## src/rtl/pps_seconds_counter.sv

```systemverilog
// UTC-seconds counter: synchronises 1PPS, windows it against nominal, flywheels missing pulses, applies presets.
// Pin-to-edge is 3 cycles; outputs update the cycle after a boundary. There is no backpressure (free-running).
module pps_seconds_counter #(
  parameter int unsigned CLK_HZ = 256000000,
  parameter int unsigned TOL    = 1024
) (
  input  logic        user_clk,
  input  logic        user_rst,
  input  logic        pps_in,
  input  logic        arm_load,
  input  logic [31:0] load_value,
  output logic [31:0] seconds,
  output logic [31:0] subsec,
  output logic        pps_pulse,
  output logic        pps_lock,
  output logic [15:0] fault_cnt
);

  localparam logic [31:0] NOM_END = 32'(CLK_HZ - 1);
  localparam logic [31:0] WIN_LO  = 32'(CLK_HZ - 1 - TOL);
  localparam logic [31:0] WIN_HI  = 32'(CLK_HZ - 1 + TOL);

  typedef enum logic [1:0] {
    UNLOCKED = 2'd0,
    LOCKED   = 2'd1,
    FLYWHEEL = 2'd2
  } state_t;

  state_t      state_q, state_d;
  logic        pps_meta_q, pps_sync_q, pps_dly_q, pps_edge_q;
  logic        arm_prev_q, armed_q;
  logic [31:0] seconds_q, subsec_q;
  logic        pulse_q, lock_q;
  logic [15:0] fault_q;
  logic        arm_rise, early, in_win;
  logic        bnd_d, fault_d;

  assign arm_rise = arm_load & ~arm_prev_q;
  assign early    = subsec_q < WIN_LO;
  assign in_win   = !early && (subsec_q <= WIN_HI);

  // A real edge always wins over a synthetic boundary falling in the same cycle.
  always_comb begin
    state_d = state_q;
    bnd_d   = 1'b0;
    fault_d = 1'b0;
    case (state_q)
      UNLOCKED: begin
        if (pps_edge_q) begin
          bnd_d = 1'b1;
          if (in_win) state_d = LOCKED;
        end
      end
      LOCKED: begin
        if (pps_edge_q) begin
          if (in_win) bnd_d = 1'b1;
          else        fault_d = 1'b1;
        end else if (subsec_q == WIN_HI) begin
          bnd_d   = 1'b1;
          fault_d = 1'b1;
          state_d = FLYWHEEL;
        end
      end
      FLYWHEEL: begin
        if (pps_edge_q) begin
          bnd_d = 1'b1;
          if (in_win) begin
            state_d = LOCKED;
          end else begin
            fault_d = 1'b1;
            state_d = UNLOCKED;
          end
        end else if (subsec_q == NOM_END) begin
          bnd_d = 1'b1;
        end
      end
      default: state_d = UNLOCKED;
    endcase
  end

  always_ff @(posedge user_clk) begin
    if (user_rst) begin
      state_q    <= UNLOCKED;
      pps_meta_q <= 1'b0;
      pps_sync_q <= 1'b0;
      pps_dly_q  <= 1'b0;
      pps_edge_q <= 1'b0;
      arm_prev_q <= 1'b0;
      armed_q    <= 1'b0;
      seconds_q  <= '0;
      subsec_q   <= '0;
      pulse_q    <= 1'b0;
      lock_q     <= 1'b0;
      fault_q    <= '0;
    end else begin
      pps_meta_q <= pps_in;
      pps_sync_q <= pps_meta_q;
      pps_dly_q  <= pps_sync_q;
      pps_edge_q <= pps_sync_q & ~pps_dly_q;
      arm_prev_q <= arm_load;
      state_q    <= state_d;
      pulse_q    <= bnd_d;
      lock_q     <= (state_d == LOCKED);
      if (fault_d && (fault_q != 16'hFFFF)) fault_q <= fault_q + 16'd1;
      if (bnd_d) begin
        seconds_q <= (armed_q | arm_rise) ? load_value : seconds_q + 32'd1;
        armed_q   <= 1'b0;
        subsec_q  <= '0;
      end else begin
        armed_q <= armed_q | arm_rise;
        if (subsec_q != 32'hFFFF_FFFF) subsec_q <= subsec_q + 32'd1;
      end
    end
  end

  assign seconds   = seconds_q;
  assign subsec    = subsec_q;
  assign pps_pulse = pulse_q;
  assign pps_lock  = lock_q;
  assign fault_cnt = fault_q;

endmodule

```

## config.mk

```make
export PLATFORM = asap7
export DESIGN_NAME = pps_seconds_counter
export DESIGN_NICKNAME = d
export VERILOG_FILES = /design/src/rtl/pps_seconds_counter.sv
export SDC_FILE = /design/constraint.sdc
export NUM_CORES = 1
export LEC_CHECK = 0
export BUFFER_PORTS_ARGS = -buffer_cell BUFx2_ASAP7_75t_R
export CORE_ASPECT_RATIO = 1.75
export CORE_MARGIN = 1.2
export CORE_UTILIZATION = 60
export CORNER = BC
export DETAILED_ROUTE_END_ITERATION = 12
export GPL_TIMING_DRIVEN = 1
export PLACE_DENSITY = 0.95
export RECOVER_POWER = 25
export SLEW_MARGIN = 20
export SYNTH_ARGS = -nofsm -noshare
export SYNTH_HDL_FRONTEND = slang
export SYNTH_SLANG_ARGS = --single-unit
export TNS_END_PERCENT = 30
```

## constraint.sdc

```tcl
# times in ps, capacitances in fF
create_clock -name user_clk -period 720 [get_ports user_clk]
set_input_delay 216 -clock user_clk [delete_from_list [all_inputs] [get_ports user_clk]]
set_output_delay 216 -clock user_clk [all_outputs]
set_load 2 [all_outputs]
```

* After elaboration in Yosys (flattened, before gate mapping)
Cells that the tools add are included.
Operators by class: reductions and logical operators 5, $add $sub $neg 3, bitwise operators 5, equal/unequal tests 7, multiplexer cells 19, order comparisons 2
Operator list (count):
- 32-bit by 1-bit adder with 32-bit output (second input constant) | 2
- 32-bit by 28-bit equality test with 1-bit output (second input constant) | 2
- 32-bit by 28-bit <= comparator with 1-bit output (second input constant) | 1
- 32-bit by 28-bit < comparator with 1-bit output (second input constant) | 1
- 32-bit 2-to-1 mux | 1
- 32-bit inequality test (second input constant) | 1
- 16-bit by 1-bit adder with 16-bit output (second input constant) | 1
- 16-bit inequality test (second input constant) | 1
- 1-bit 2-to-1 mux | 10
- 2-bit 2-to-1 mux | 5
- 2-bit case mux with 3 select lines | 1
- 2-bit by 1-bit equality test with 1-bit output (second input constant) | 2
- 1-bit case mux with 3 select lines | 1
- 1-bit AND | 2
- 2-bit equality test (second input constant) | 1
- 1-bit logical AND | 2
- 2-bit zero test | 1
- 1-bit NOT | 2
- 1-bit case mux with 2 select lines | 1
- 2-bit OR reduction | 1
- 1-bit zero test | 1
- 1-bit OR | 1
Word-level totals: bits in registers 90, output and inout bits 82, word-level logic and storage cells 53, input bits 36

* Longest topological paths before layout
Gate-level depths: netlist (run 1).
depth in word-level cells 7, mapped depth 10, gate-level depth less buffers 7

* Worst setup path after synthesis (run 1)
OpenSTA, ideal clock, no wires.
kind input port to flip-flop, start point input port user_rst, end point register seconds_q[0], in the netlist seconds[0], path buffers 2, slack 338.3 ps, data arrival time 366.4 ps, stages on the path 7, cells stage by stage BUFx2 > INVx1 > AND3x1 > AOI221x1 > INVx3 > BUFx6f > AO32x2
RTL lines:
- from (decl) | line 8 | input logic user_rst,
- to (signal assigned) | line 106 | seconds_q <= (armed_q | arm_rise) ? load_value : seconds_q + 32'd1;
- to (decl) | line 32 | logic [31:0] seconds_q, subsec_q;

==> results of run 1 <==
-- cell families after synthesis --
kind of cell           share of synthesized area, %
XOR/XNOR                                       2.88
AO/OA/AOI/OAI                                  24.7
flip-flops                                     31.0
AND/OR/NAND/NOR                                32.5
buffers and inverters                          8.94
-- routing by layer --
layer	GRT usage (%)	share of wire (%)	vias up
M7	0	0	-
M6	0	0	0
M5	2.82	3.2	0
M4	3.88	12	86
M3	25.8	54	538
M2	22.8	30	3659
M1	-	-	2643
-- power by group through the flow --
| stage | registers (uW) | logic, uW | clock network, uW |
|---|---|---|---|
| 4_1_cts | 191 | 42.0 | 147 |
| 3_3_place_gp | 199 | 40.6 | 0 |
| 2_1_floorplan | 198 | 32.9 | 0 |
| 3_5_place_dp | 199 | 41.8 | 0 |
| 5_1_grt | 191 | 43.9 | 152 |
| 6_report | 191 | 42.4 | 148 |
-- sequential cells by signal (all words and copies together), names as in the netlist --
signal      count
arm_prev_q      1
pps_pulse       1
pps_dly_q       1
subsec         32
pps_lock        1
state_q         1
pps_edge_q      1
pps_sync_q      1
armed_q         1
fault_cnt      16
pps_meta_q      1
seconds        32
-- cell usage after synthesis, types with 2 or more instances --
cell,number,share of area [%]
AND2x2_ASAP7_75t_R,43,4.5
AND3x1_ASAP7_75t_R,29,3.0
AND4x1_ASAP7_75t_R,9,1.1
AND5x1_ASAP7_75t_R,10,1.4
AO211x2_ASAP7_75t_R,3,0.84
AO21x1_ASAP7_75t_R,47,4.9
AO221x1_ASAP7_75t_R,3,0.52
AO22x1_ASAP7_75t_R,8,1.3
AO22x2_ASAP7_75t_R,2,0.35
AO31x2_ASAP7_75t_R,5,1.4
AO32x1_ASAP7_75t_R,13,1.8
AO32x2_ASAP7_75t_R,7,1.1
AOI211x1_ASAP7_75t_R,13,2.7
AOI21x1_ASAP7_75t_R,8,1.1
AOI22x1_ASAP7_75t_R,2,0.35
BUFx2_ASAP7_75t_R,35,3.0
BUFx3_ASAP7_75t_R,2,0.21
BUFx6f_ASAP7_75t_R,3,0.52
DFFHQNx1_ASAP7_75t_R,89,31
INVx1_ASAP7_75t_R,97,5.1
NAND2x1_ASAP7_75t_R,20,2.1
NOR2x1_ASAP7_75t_R,53,5.5
NOR3x1_ASAP7_75t_R,7,1.3
OA211x2_ASAP7_75t_R,19,2.6
OA21x2_ASAP7_75t_R,18,2.2
OA31x2_ASAP7_75t_R,3,0.78
OAI21x1_ASAP7_75t_R,14,2.0
OAI22x1_ASAP7_75t_R,3,0.52
OR2x2_ASAP7_75t_R,24,2.5
OR3x1_ASAP7_75t_R,52,5.4
OR4x1_ASAP7_75t_R,31,3.8
OR5x1_ASAP7_75t_R,6,0.84
XNOR2x2_ASAP7_75t_R,15,2.9
-- per-stage QoR --
stage	util [%]	setup slack [ps]	area [um2]	power, uW	cells
floorplan	-	338	83.7	231	699
global placement	67.9	208	92.5	239	892
detailed placement	68.1	205	92.8	241	894
CTS	69.8	262	95.1	381	910
global route	69.8	205	95.1	387	910
finish	69.8	214	95.1	381	910
-- worst paths after layout --
| path | start | end | slack, ps | cells after the start |
|---|---|---|---|---|
| max | user_rst | seconds[30] | 214 | 6 |
| min | pps_meta_q | pps_sync_q | 35 | 1 |
| max reg2reg | subsec[28] | subsec[25] | 284 | 6 |
| min reg2reg | pps_meta_q | pps_sync_q | 35 | 1 |
-- worst max-delay path, delay by kind of cell --
family | cells | cell delay [ps]
buffers and inverters | 4 | 213
AOI/OAI and AO/OA | 2 | 104
-- layout make-up --
class	count	share of cell area (%)
Multi-Input combinational cell	472	52.8
Clock buffer	11	1.89
Clock inverter	5	0.521
Sequential cell	89	27.3
Tap cell	114	3.50
Timing Repair Buffer	121	9.43
Inverter	98	4.54
==> results.env, run 1 <==
NUMBER_OF_BUFFERS_INSERTED_DURING_CLOCK_TREE_SYNTHESIS=9
CRIT_PATH_FREQUENT_CELL='BUFx2_ASAP7_75t_R'
MAX_FREQ_MHz=1970
DIE-AREA_UM2=204
CLK_PIN_SLEW_PS=22
CP_SLOWEST_CELL='INVx1_ASAP7_75t_R'
M2WIRELENGTH_UM=588
PWR-SHARE-COMB_PCT=11.1
CRITICAL-PATH-MAX-STAGE-DELAY_PS=105
SKEW_PS=4.11
LAYOUT_COMMON_CELLS='BUFx2_ASAP7_75t_R, INVx1_ASAP7_75t_R, DFFHQNx1_ASAP7_75t_R'
SEQUENTIAL_CELL_AREA_UM2=26.0
CLOCK_SHARE_OF_POWER_PCT=38.7
MAXCAPVIOLCOUNT=0
CORE-AREA_UM2=136
POWER.NET_SWITCHING_uW=101
VIA_COUNT=6926
LAYOUT_COMMONEST_CELL='BUFx2_ASAP7_75t_R'
FIN_SETUP_TNS_PS=0
IR_WORST_VDD_mV=1.77
TIMING.CRITICAL_PATH.ARRIVAL_PS=547
YS_TYPES=39
IO-PIN-COUNT=118
DRT.ANTENNA.VIOLATING_NETS=0
CLOCK_TREE.ROOT_CELL='BUFx4_ASAP7_75t_R'
REPORT.FINAL.SLEW_VIOL_COUNT=0
CTS.REPAIR_TIMING.SETUP_BUFFER_COUNT=0
FINAL.MIN_CLOCK_PERIOD_PS=506
GRT_START_MAX_NET_PINS=46
SLEW_HEADROOM_PCT=24.1
WORSTPATHREQUIRED_PS=761
AREA.GROWTH.SYNTH_TO_FINAL_PCT=13.6
CTS-HOLD-FIX-BUFFERS=0
TOP_FANOUT_VALUE_ON_THE_CRITICAL_PATH=45
WORSTHOLDPATHTYPE='reg2reg'
SYNTHESIS.INSTANCES=699
MULTI_INPUT_COMB_AREA_UM2=50.2
PLACE_HPWL_MM=1.47
NUMBER_OF_BUFFERS_INSERTED_BY_PORT_BUFFERING=117
CLOCK_SINKS=89
SYNTH_SEQUENTIAL_AREA_RATIO_PCT=31.0
POST_DRT_VIA_CELL_RATIO=7.61
HOLD_VIOL_FINAL=0
START_UTIL_PCT=61.4
SYN_AVG_CELL_AREA_UM2=0.120
ROUTABILITYCONGESTION=0.589
POWER.SHARE.SEQUENTIAL_PCT=50.2
GRT_FIRST_PASS_WIRELENGTH_MM=3.08
SYNTH.CELL_AREA_UM2=83.7
CTS_TREE='built'
CELLLEAKAGEPOWER_uW=0.0596
GRT_SETUP_UNREPAIRED='no'
DIEHEIGHT_UM=18.0
WORST_CASE_HOLD_SLACK_PS=34.6
ROWS=57
DIE_WIDTH_UM=11.3
PATH_CLASS='in2reg'
WORSTMARGINPINSLEW_PS=243
INTERNAL-POWER_uW=281
DRT-WIRELENGTH-PER-CELL_UM=2.14
TIMING.FINAL.SETUP_VIOLATIONS=0
SYNTH-ASYNC-RESET-RATIO_PCT=0
NUMBER_OF_INSTANCES_RESIZED_DURING_POST_CTS_REPAIR=0
RATIO_OF_CELLS_WITH_DRIVE_ABOVE_1_IN_THE_FINAL_LAYOUT_PCT=35.2
NUM_ANTENNA_CELLS=0
YS.FLOP_TYPE='DFFHQNx1_ASAP7_75t_R'
STATUS='complete, no violations'
CELLPOWERDENSITY_nW_PER_UM2=4010
CTS.PATH.MAX_BUFFERS=2
POSTSYNTHREGISTERBITS=89
ENDPOINT_CLASS_OF_THE_CRITICAL_PATH='register'
FIRST_PASS_ITERS=4
DETAILEDROUTE.FIRSTITERATIONVIOLATIONS=180
CP_CELL_SEQUENCE='BUFx2 > BUFx2 > INVx1 > AOI221x1 > INVx3 > AO221x1'
DETAIL_ROUTE.DRC_VIOLATIONS=0
SYN_NETS=735
FINALCRITPERIODSHARE_PCT=70.3
NFILLCELLS=660
GRT_OVERFLOW_TOTAL=0
SYNTHESIS.YOSYS.WARNINGS=1
M3WIRELENGTH_MM=1.05
CRIT_START_CATEGORY='input port'
NUM-NETS-FINAL=827
GRT_PASS1_VIAS=6506
HTREE_NUM_LEVELS=3
CLK-INSERTION-DELAY-LATE_PS=50
M4WIRELENGTH_UM=237
NETSWITCHINGFRACTION_PCT=26.4
GROUTE.USAGE.OVERALL_PCT=11.5
WL_MM=1.94
Power figures use the tool's default switching activity.
==> run 2: changes to the inputs <==
--- a/config.mk
+++ b/config.mk
@@ -8,11 +8,11 @@
 export BUFFER_PORTS_ARGS = -buffer_cell BUFx2_ASAP7_75t_R
 export CORE_ASPECT_RATIO = 1.75
 export CORE_MARGIN = 1.2
-export CORE_UTILIZATION = 60
+export CORE_UTILIZATION = 57
 export CORNER = BC
 export DETAILED_ROUTE_END_ITERATION = 12
 export GPL_TIMING_DRIVEN = 1
-export PLACE_DENSITY = 0.95
+export PLACE_DENSITY = 0.91
 export RECOVER_POWER = 25
 export SLEW_MARGIN = 20
 export SYNTH_ARGS = -nofsm -noshare
==> constraint.sdc (replaced) <==
# times in ps, capacitances in fF
create_clock -name user_clk -period 500 [get_ports user_clk]
set_input_delay 150 -clock user_clk [delete_from_list [all_inputs] [get_ports user_clk]]
set_output_delay 150 -clock user_clk [all_outputs]
set_load 2 [all_outputs]
==> run 2 against run 1 <==
First-iteration DRC count grew 17%. Combinational power is 46% higher. Final cell count grew 0.44%. Design area is 0.43% lower. Flip-flop and latch count unchanged. Critical path type is now reg2reg. Largest power group unchanged.
==> results.env, run 2 (synthesis gave the netlist of run 1 again) <==
STATUS='complete, no violations'  # unchanged
CLOCK_SINKS=89  # unchanged
POST_DRT_VIA_CELL_RATIO=7.48  # was 7.61
FINALCRITPERIODSHARE_PCT=68.8
WL_MM=1.93  # was 1.94 mm
GROUTE.USAGE.OVERALL_PCT=10.7  # was 11.5%
CLOCK_TREE.ROOT_CELL='BUFx4_ASAP7_75t_R'  # unchanged
CLOCK_SHARE_OF_POWER_PCT=34.6  # was 38.7%
MAXCAPVIOLCOUNT=0  # unchanged
NFILLCELLS=713  # was 660
WORSTMARGINPINSLEW_PS=177  # was 243 ps
LAYOUT_COMMONEST_CELL='BUFx2_ASAP7_75t_R'  # unchanged
DRT.ANTENNA.VIOLATING_NETS=0  # unchanged
INTERNAL-POWER_uW=378  # was 281 uW
NUM_ANTENNA_CELLS=0  # unchanged
HOLDCRITSTARTPOINT='pps_meta_q'  # unchanged
PATH_CLASS='reg2reg'  # was in2reg
CELLLEAKAGEPOWER_uW=0.0591  # was 0.0596 uW
TOP_FANOUT_VALUE_ON_THE_CRITICAL_PATH=31  # was 45
ROUTABILITYCONGESTION=0.580  # was 0.589
BEGINNING_OF_THE_CRITICAL_PATH='subsec[28]'  # was user_rst
DETAILEDROUTE.FIRSTITERATIONVIOLATIONS=210  # was 180
CTS_TREE='built'  # unchanged
CRIT_START_CATEGORY='register'  # was input port
MIN_TO='pps_sync_q'  # unchanged
WORSTPATHREQUIRED_PS=550  # was 761 ps
CTS.PATH.MAX_BUFFERS=2  # unchanged
CLK-INSERTION-DELAY-LATE_PS=50  # about the same
FIN_SETUP_TNS_PS=0  # unchanged
PLACE_HPWL_MM=1.46  # was 1.47 mm
DIE-AREA_UM2=213  # was 204 um2
NUM-NETS-FINAL=829  # was 827
POST_DP_CELL_AREA_UM2=93.1  # was 92.8 um2
NUMBER_OF_BUFFERS_INSERTED_BY_PORT_BUFFERING=117  # unchanged
CLK_PIN_SLEW_PS=22  # about the same
TIMING.FINAL.SETUP_VIOLATIONS=0  # unchanged
CRIT-REG2REG-LAUNCH='subsec[28]'  # unchanged
MAX_FREQ_MHz=2910
IR_WORST_VDD_mV=2.04  # was 1.77 mV
FINAL.MIN_CLOCK_PERIOD_PS=344
POWER.NET_SWITCHING_uW=138  # was 101 uW
GRT_FIRST_PASS_WIRELENGTH_MM=3.09  # was 3.08 mm
NETSWITCHINGFRACTION_PCT=26.7  # was 26.4%
TOTALPOWERFINAL_uW=515  # was 381 uW
SKEW_PS=3.81  # was 4.11 ps
LAYOUT_COMMON_CELLS='BUFx2_ASAP7_75t_R, INVx1_ASAP7_75t_R, DFFHQNx1_ASAP7_75t_R'  # unchanged
TIMING.CRITICAL_PATH.ARRIVAL_PS=394  # was 547 ps
TIMING.HOLD.WORST_PATH_DEPTH=1  # unchanged
CORE-AREA_UM2=142  # was 136 um2
IO-PIN-COUNT=118  # unchanged
CTS.REPAIR_TIMING.SETUP_BUFFER_COUNT=0  # unchanged
FINAL_CORE_UTILIZATION_PCT=66.6  # was 69.8%
POST-ROUTE-CELL-AREA_UM2=94.7  # was 95.1 um2
WORSTHOLDPATHTYPE='reg2reg'  # unchanged
SLEW_HEADROOM_PCT=44.6  # was 24.1%
REG2REG_DEPTH=7  # was 6
MULTI_INPUT_COMB_AREA_UM2=50.1  # was 50.2 um2
FIRST_PASS_ITERS=4  # unchanged
GRT_START_MAX_NET_PINS=45  # was 46
PWR-SHARE-COMB_PCT=12.0  # was 11.1%
REPORT.FINAL.SLEW_VIOL_COUNT=0  # unchanged
ROWS=58  # was 57
GRT_OVERFLOW_TOTAL=0  # unchanged
POWER.SHARE.SEQUENTIAL_PCT=53.5  # was 50.2%
VIA_COUNT=6836  # was 6926
HTREE_NUM_LEVELS=3  # unchanged
DETAIL_ROUTE.DRC_VIOLATIONS=0  # unchanged
GRT_PASS1_VIAS=6548  # was 6506
CTS-HOLD-FIX-BUFFERS=0  # unchanged
ENDPOINT_CLASS_OF_THE_CRITICAL_PATH='register'  # unchanged
DIE_WIDTH_UM=11.6  # was 11.3 um
REG2REG_SETUP_SLACK_PS=156  # was 284 ps
NUMBER_OF_BUFFERS_INSERTED_DURING_CLOCK_TREE_SYNTHESIS=9  # unchanged
START_UTIL_PCT=58.9  # was 61.4%
NUMBER_OF_INSTANCES_RESIZED_DURING_POST_CTS_REPAIR=0  # unchanged
GRT_SETUP_UNREPAIRED='no'  # unchanged
RATIO_OF_CELLS_WITH_DRIVE_ABOVE_1_IN_THE_FINAL_LAYOUT_PCT=35.2  # about the same
DIEHEIGHT_UM=18.4  # was 18.0 um
CELLPOWERDENSITY_nW_PER_UM2=5440  # was 4010 nW/um2
SEQUENTIAL_CELL_AREA_UM2=26.0  # unchanged
FF_TO_FF_END='subsec[25]'  # unchanged
DRT-WIRELENGTH-PER-CELL_UM=2.11  # was 2.14 um
AREA.GROWTH.SYNTH_TO_FINAL_PCT=13.2  # was 13.6%
HOLD_VIOL_FINAL=0  # unchanged
run 2: how the worst max path moves through the flow:
stage               slack [ps]         end  depth (start not counted)
global placement           151  seconds[8]                          6
CTS                        169  subsec[25]                          7
detailed placement         151  seconds[8]                          6
finish                     156  subsec[25]                          7
floorplan                  184  seconds[0]                          7
global route               152  subsec[24]                          7
run 2: power by group through the flow:
| stage | registers, uW | clock network [uW] | logic (uW) |
|---|---|---|---|
| floorplan | 286 | 0 | 47.3 |
| detailed placement | 286 | 0 | 61.1 |
| CTS | 276 | 178 | 61.3 |
| global placement | 286 | 0 | 59.5 |
| global route | 276 | 184 | 64.0 |
| finish | 276 | 178 | 61.7 |
run 2: through the flow:
| step | worst slack (ps) | hold slack, ps | cells |
|---|---|---|---|
| 6_report | 156 | 34.7 | 914 |
| 5_1_grt | 152 | 35.9 | 914 |
| 4_1_cts | 169 | 34.9 | 914 |
| 3_5_place_dp | 151 | 34.3 | 898 |
| 3_3_place_gp | 151 | 33.7 | 896 |
| 2_1_floorplan | 184 | 32.8 | 699 |
run 2: per-layer routing:
metal  GRT usage [%]  vias up  share of wire (%)  routed length [um]
M1                 -     2647                  -                   -
M2              22.4     3573                 33                 628
M3              23.3      528                 53                1020
M4              3.14       88                 11                 207
M5              3.10        0                4.0                  77
M6                 0        0                  0                   0
M7                 0        -                  0                   0
run 2: area by class of cell:
type | count | share of cell area, %
Clock buffer | 11 | 1.46
Clock inverter | 5 | 0.462
Inverter | 98 | 4.56
Multi-Input combinational cell | 472 | 52.9
Sequential cell | 89 | 27.4
Tap cell | 116 | 3.57
Timing Repair Buffer | 123 | 9.66
run 2: critical path, stage by stage (launching register included):
cell,delay (ps)
DFFHQNx1_ASAP7_75t_R,61
AND4x1_ASAP7_75t_R,30
AND5x1_ASAP7_75t_R,39
AND4x1_ASAP7_75t_R,45
AO32x1_ASAP7_75t_R,57
AOI211x1_ASAP7_75t_R,27
BUFx3_ASAP7_75t_R,36
OA211x2_ASAP7_75t_R,40
==> run 3: changes to the inputs <==
==> constraint.sdc (replaced) <==
# times in ps, capacitances in fF
create_clock -name user_clk -period 335 [get_ports user_clk]
set_input_delay 100.5 -clock user_clk [delete_from_list [all_inputs] [get_ports user_clk]]
set_output_delay 100.5 -clock user_clk [all_outputs]
set_load 2 [all_outputs]
==> run 3 against run 2 <==
Die area stayed put. Count of clock-buffer cells in the layout is 3 higher. Register-to-register slack worse by 120 ps. Global-route usage is 0.33 points higher. Design area is 0.68% higher. Via count is 1.6% higher. Flip-flop and latch count stayed put. Clock power is 63% higher. Non-clock buffer count is 5 higher. Largest cell class unchanged. Largest power group unchanged.
==> results.env, run 3 (synthesis gave the netlist of run 1 again) <==
STATUS='complete, no violations'  # unchanged
TIMING.CRITICAL_PATH.ARRIVAL_PS=343  # was 394 ps
POST_DP_CELL_AREA_UM2=93.4  # was 93.1 um2
FINALCRITPERIODSHARE_PCT=90.1  # was 68.8%
MAX_FREQ_MHz=3310  # was 2910 MHz
WORSTMARGINPINSLEW_PS=105  # was 177 ps
TOP_FANOUT_VALUE_ON_THE_CRITICAL_PATH=18  # was 31
CELLPOWERDENSITY_nW_PER_UM2=8340  # was 5440 nW/um2
PLACE_HPWL_MM=1.53  # was 1.46 mm
SEQUENTIAL_CELL_AREA_UM2=26.0  # unchanged
DIE-AREA_UM2=213  # unchanged
ENDPOINT_CLASS_OF_THE_CRITICAL_PATH='register'  # unchanged
NFILLCELLS=724  # was 713
CRITICAL-PATH-MAX-STAGE-DELAY_PS=55  # was 61 ps
WORSTPATHREQUIRED_PS=376  # was 550 ps
CLK-INSERTION-DELAY-LATE_PS=49  # was 50 ps
NUM-NETS-FINAL=834  # was 829
AREA.GROWTH.SYNTH_TO_FINAL_PCT=13.9  # was 13.2%
LAYOUT_COMMON_CELLS='BUFx2_ASAP7_75t_R, INVx1_ASAP7_75t_R, DFFHQNx1_ASAP7_75t_R'  # unchanged
CRIT-REG2REG-LAUNCH='subsec[23]'  # was subsec[28]
GRT_SETUP_UNREPAIRED='no'  # unchanged
REPORT.FINAL.SLEW_VIOL_COUNT=0  # unchanged
RATIO_OF_CELLS_WITH_DRIVE_ABOVE_1_IN_THE_FINAL_LAYOUT_PCT=35.6  # was 35.2%
FIN_SETUP_TNS_PS=0  # unchanged
CP_SLOWEST_CELL='DFFHQNx1_ASAP7_75t_R'  # unchanged
MULTI_INPUT_COMB_AREA_UM2=50.1  # unchanged
PWR-SHARE-COMB_PCT=11.6  # was 12.0%
PATH_CLASS='reg2reg'  # unchanged
CLOCK_SINKS=89  # unchanged
NUMBER_OF_INSTANCES_RESIZED_DURING_POST_CTS_REPAIR=0  # unchanged
REG2REG_SETUP_SLACK_PS=33  # was 156 ps
GROUTE.USAGE.OVERALL_PCT=11.1  # was 10.7%
POST_DRT_VIA_CELL_RATIO=7.56  # was 7.48
GRT_START_MAX_NET_PINS=33  # was 45
NETSWITCHINGFRACTION_PCT=25.2  # was 26.7%
DETAILEDROUTE.FIRSTITERATIONVIOLATIONS=186  # was 210
DIEHEIGHT_UM=18.4  # unchanged
GRT_PASS1_VIAS=6622  # was 6548
HTREE_NUM_LEVELS=3  # unchanged
FINAL.MIN_CLOCK_PERIOD_PS=302  # was 344 ps
CTS.PATH.MAX_BUFFERS=2  # unchanged
NUMBER_OF_BUFFERS_INSERTED_BY_PORT_BUFFERING=117  # unchanged
NUMBER_OF_BUFFERS_INSERTED_DURING_CLOCK_TREE_SYNTHESIS=9  # unchanged
FIRST_PASS_ITERS=4  # unchanged
CTS_TREE='built'  # unchanged
LAYOUT_COMMONEST_CELL='BUFx2_ASAP7_75t_R'  # unchanged
VIA_COUNT=6946  # was 6836
CLOCK_TREE.ROOT_CELL='BUFx4_ASAP7_75t_R'  # unchanged
GRT_OVERFLOW_TOTAL=0  # unchanged
DRT.ANTENNA.VIOLATING_NETS=0  # unchanged
CRIT_START_CATEGORY='register'  # unchanged
HOLD_VIOL_FINAL=0  # unchanged
CORE-AREA_UM2=142  # unchanged
CLK_PIN_SLEW_PS=21  # was 22 ps
IR_WORST_VDD_mV=3.71  # was 2.04 mV
INTERNAL-POWER_uW=595  # was 378 uW
WL_MM=1.99  # was 1.93 mm
CRIT_PATH_FREQUENT_CELL='AND4x1_ASAP7_75t_R'  # unchanged
DETAIL_ROUTE.DRC_VIOLATIONS=0  # unchanged
HOLDCRITSTARTPOINT='pps_sync_q'  # was pps_meta_q
POWER.SHARE.SEQUENTIAL_PCT=51.8  # was 53.5%
SKEW_PS=3.38  # was 3.81 ps
ROUTABILITYCONGESTION=0.572  # was 0.580
SLEW_HEADROOM_PCT=67.1  # was 44.6%
ROWS=58  # unchanged
TIMING.FINAL.SETUP_VIOLATIONS=0  # unchanged
WORSTHOLDPATHTYPE='reg2reg'  # unchanged
CLOCK_SHARE_OF_POWER_PCT=36.6  # was 34.6%
CTS-HOLD-FIX-BUFFERS=0  # unchanged
IO-PIN-COUNT=118  # unchanged
DIE_WIDTH_UM=11.6  # unchanged
MAXCAPVIOLCOUNT=0  # unchanged
BEGINNING_OF_THE_CRITICAL_PATH='subsec[23]'  # was subsec[28]
DRT-WIRELENGTH-PER-CELL_UM=2.16  # was 2.11 um
GRT_FIRST_PASS_WIRELENGTH_MM=3.17  # was 3.09 mm
POST-ROUTE-CELL-AREA_UM2=95.3  # was 94.7 um2
CELLLEAKAGEPOWER_uW=0.0598  # was 0.0591 uW
CP_CELL_SEQUENCE='AND4x1 > AND5x1 > AND4x1 > AO32x1 > AOI221x1 > INVx3 > AO221x1'  # was AND4x1 > AND5x1 > AND4x1 > AO32x1 > AOI211x1 > BUFx3 > OA211x2
CTS.REPAIR_TIMING.SETUP_BUFFER_COUNT=0  # unchanged
FINAL_CORE_UTILIZATION_PCT=67.1  # was 66.6%
NUM_ANTENNA_CELLS=0  # unchanged
START_UTIL_PCT=58.9  # unchanged
POWER.NET_SWITCHING_uW=200  # was 138 uW
==> run 3: cell types whose count changed in the layout (fill, tap and decap cells not counted) <==
cell / delta
INVx6_ASAP7_75t_R: -1
BUFx6f_ASAP7_75t_R: -1
BUFx3_ASAP7_75t_R: +7
BUFx24_ASAP7_75t_R: +1
INVx3_ASAP7_75t_R: -2
BUFx4f_ASAP7_75t_R: +2
BUFx12_ASAP7_75t_R: -1
==> run 3: final cells by class <==
| type | count | area share [%] |
|---|---|---|
| clock buffers | 14 | 1.99 |
| multi-input cells | 472 | 52.5 |
| flip-flops and latches | 89 | 27.2 |
| clock inverters | 2 | 0.184 |
| repair buffers | 128 | 10.0 |
| inverters | 98 | 4.53 |
| well taps | 116 | 3.55 |
==> run 3: power groups by stage <==
stage | registers, uW | clock network (uW) | logic [uW]
global placement | 427 | 0 | 90.2
detailed placement | 427 | 0 | 91.5
CTS | 411 | 290 | 91.9
floorplan | 426 | 0 | 70.6
finish | 411 | 291 | 92.2
global route | 412 | 302 | 95.6
==> run 3: worst paths after layout <==
kind,end,cells after the start
max,seconds[30],7
max reg2reg,seconds[30],7
min reg2reg,pps_dly_q,1
min,pps_dly_q,1
==> run 3: routing by layer <==
layer | routed length, um | GRT usage (%)
M6 | 0 | 0
M3 | 1080 | 25.5
M4 | 204 | 2.62
M7 | 0 | 0
M5 | 60 | 2.74
M2 | 640 | 22.3
==> run 3: critical path, delay by kind of cell, from the launching register on <==
family | cells | cell delay [ps]
simple gates | 3 | 105
buf+inv | 1 | 31
compound gates | 3 | 101
flops | 1 | 55
==> run 3: metrics by stage <==
stage / setup WS, ps / std cells / hold WS (ps) / total power, uW
2_1_floorplan: 59.3 / 699 / 32.8 / 497
3_3_place_gp: 43.2 / 903 / 33.8 / 517
3_5_place_dp: 40.1 / 903 / 34.2 / 519
4_1_cts: 41.5 / 919 / 34.1 / 793
5_1_grt: 25.6 / 919 / 34.8 / 809
6_report: 33.1 / 919 / 33.3 / 795
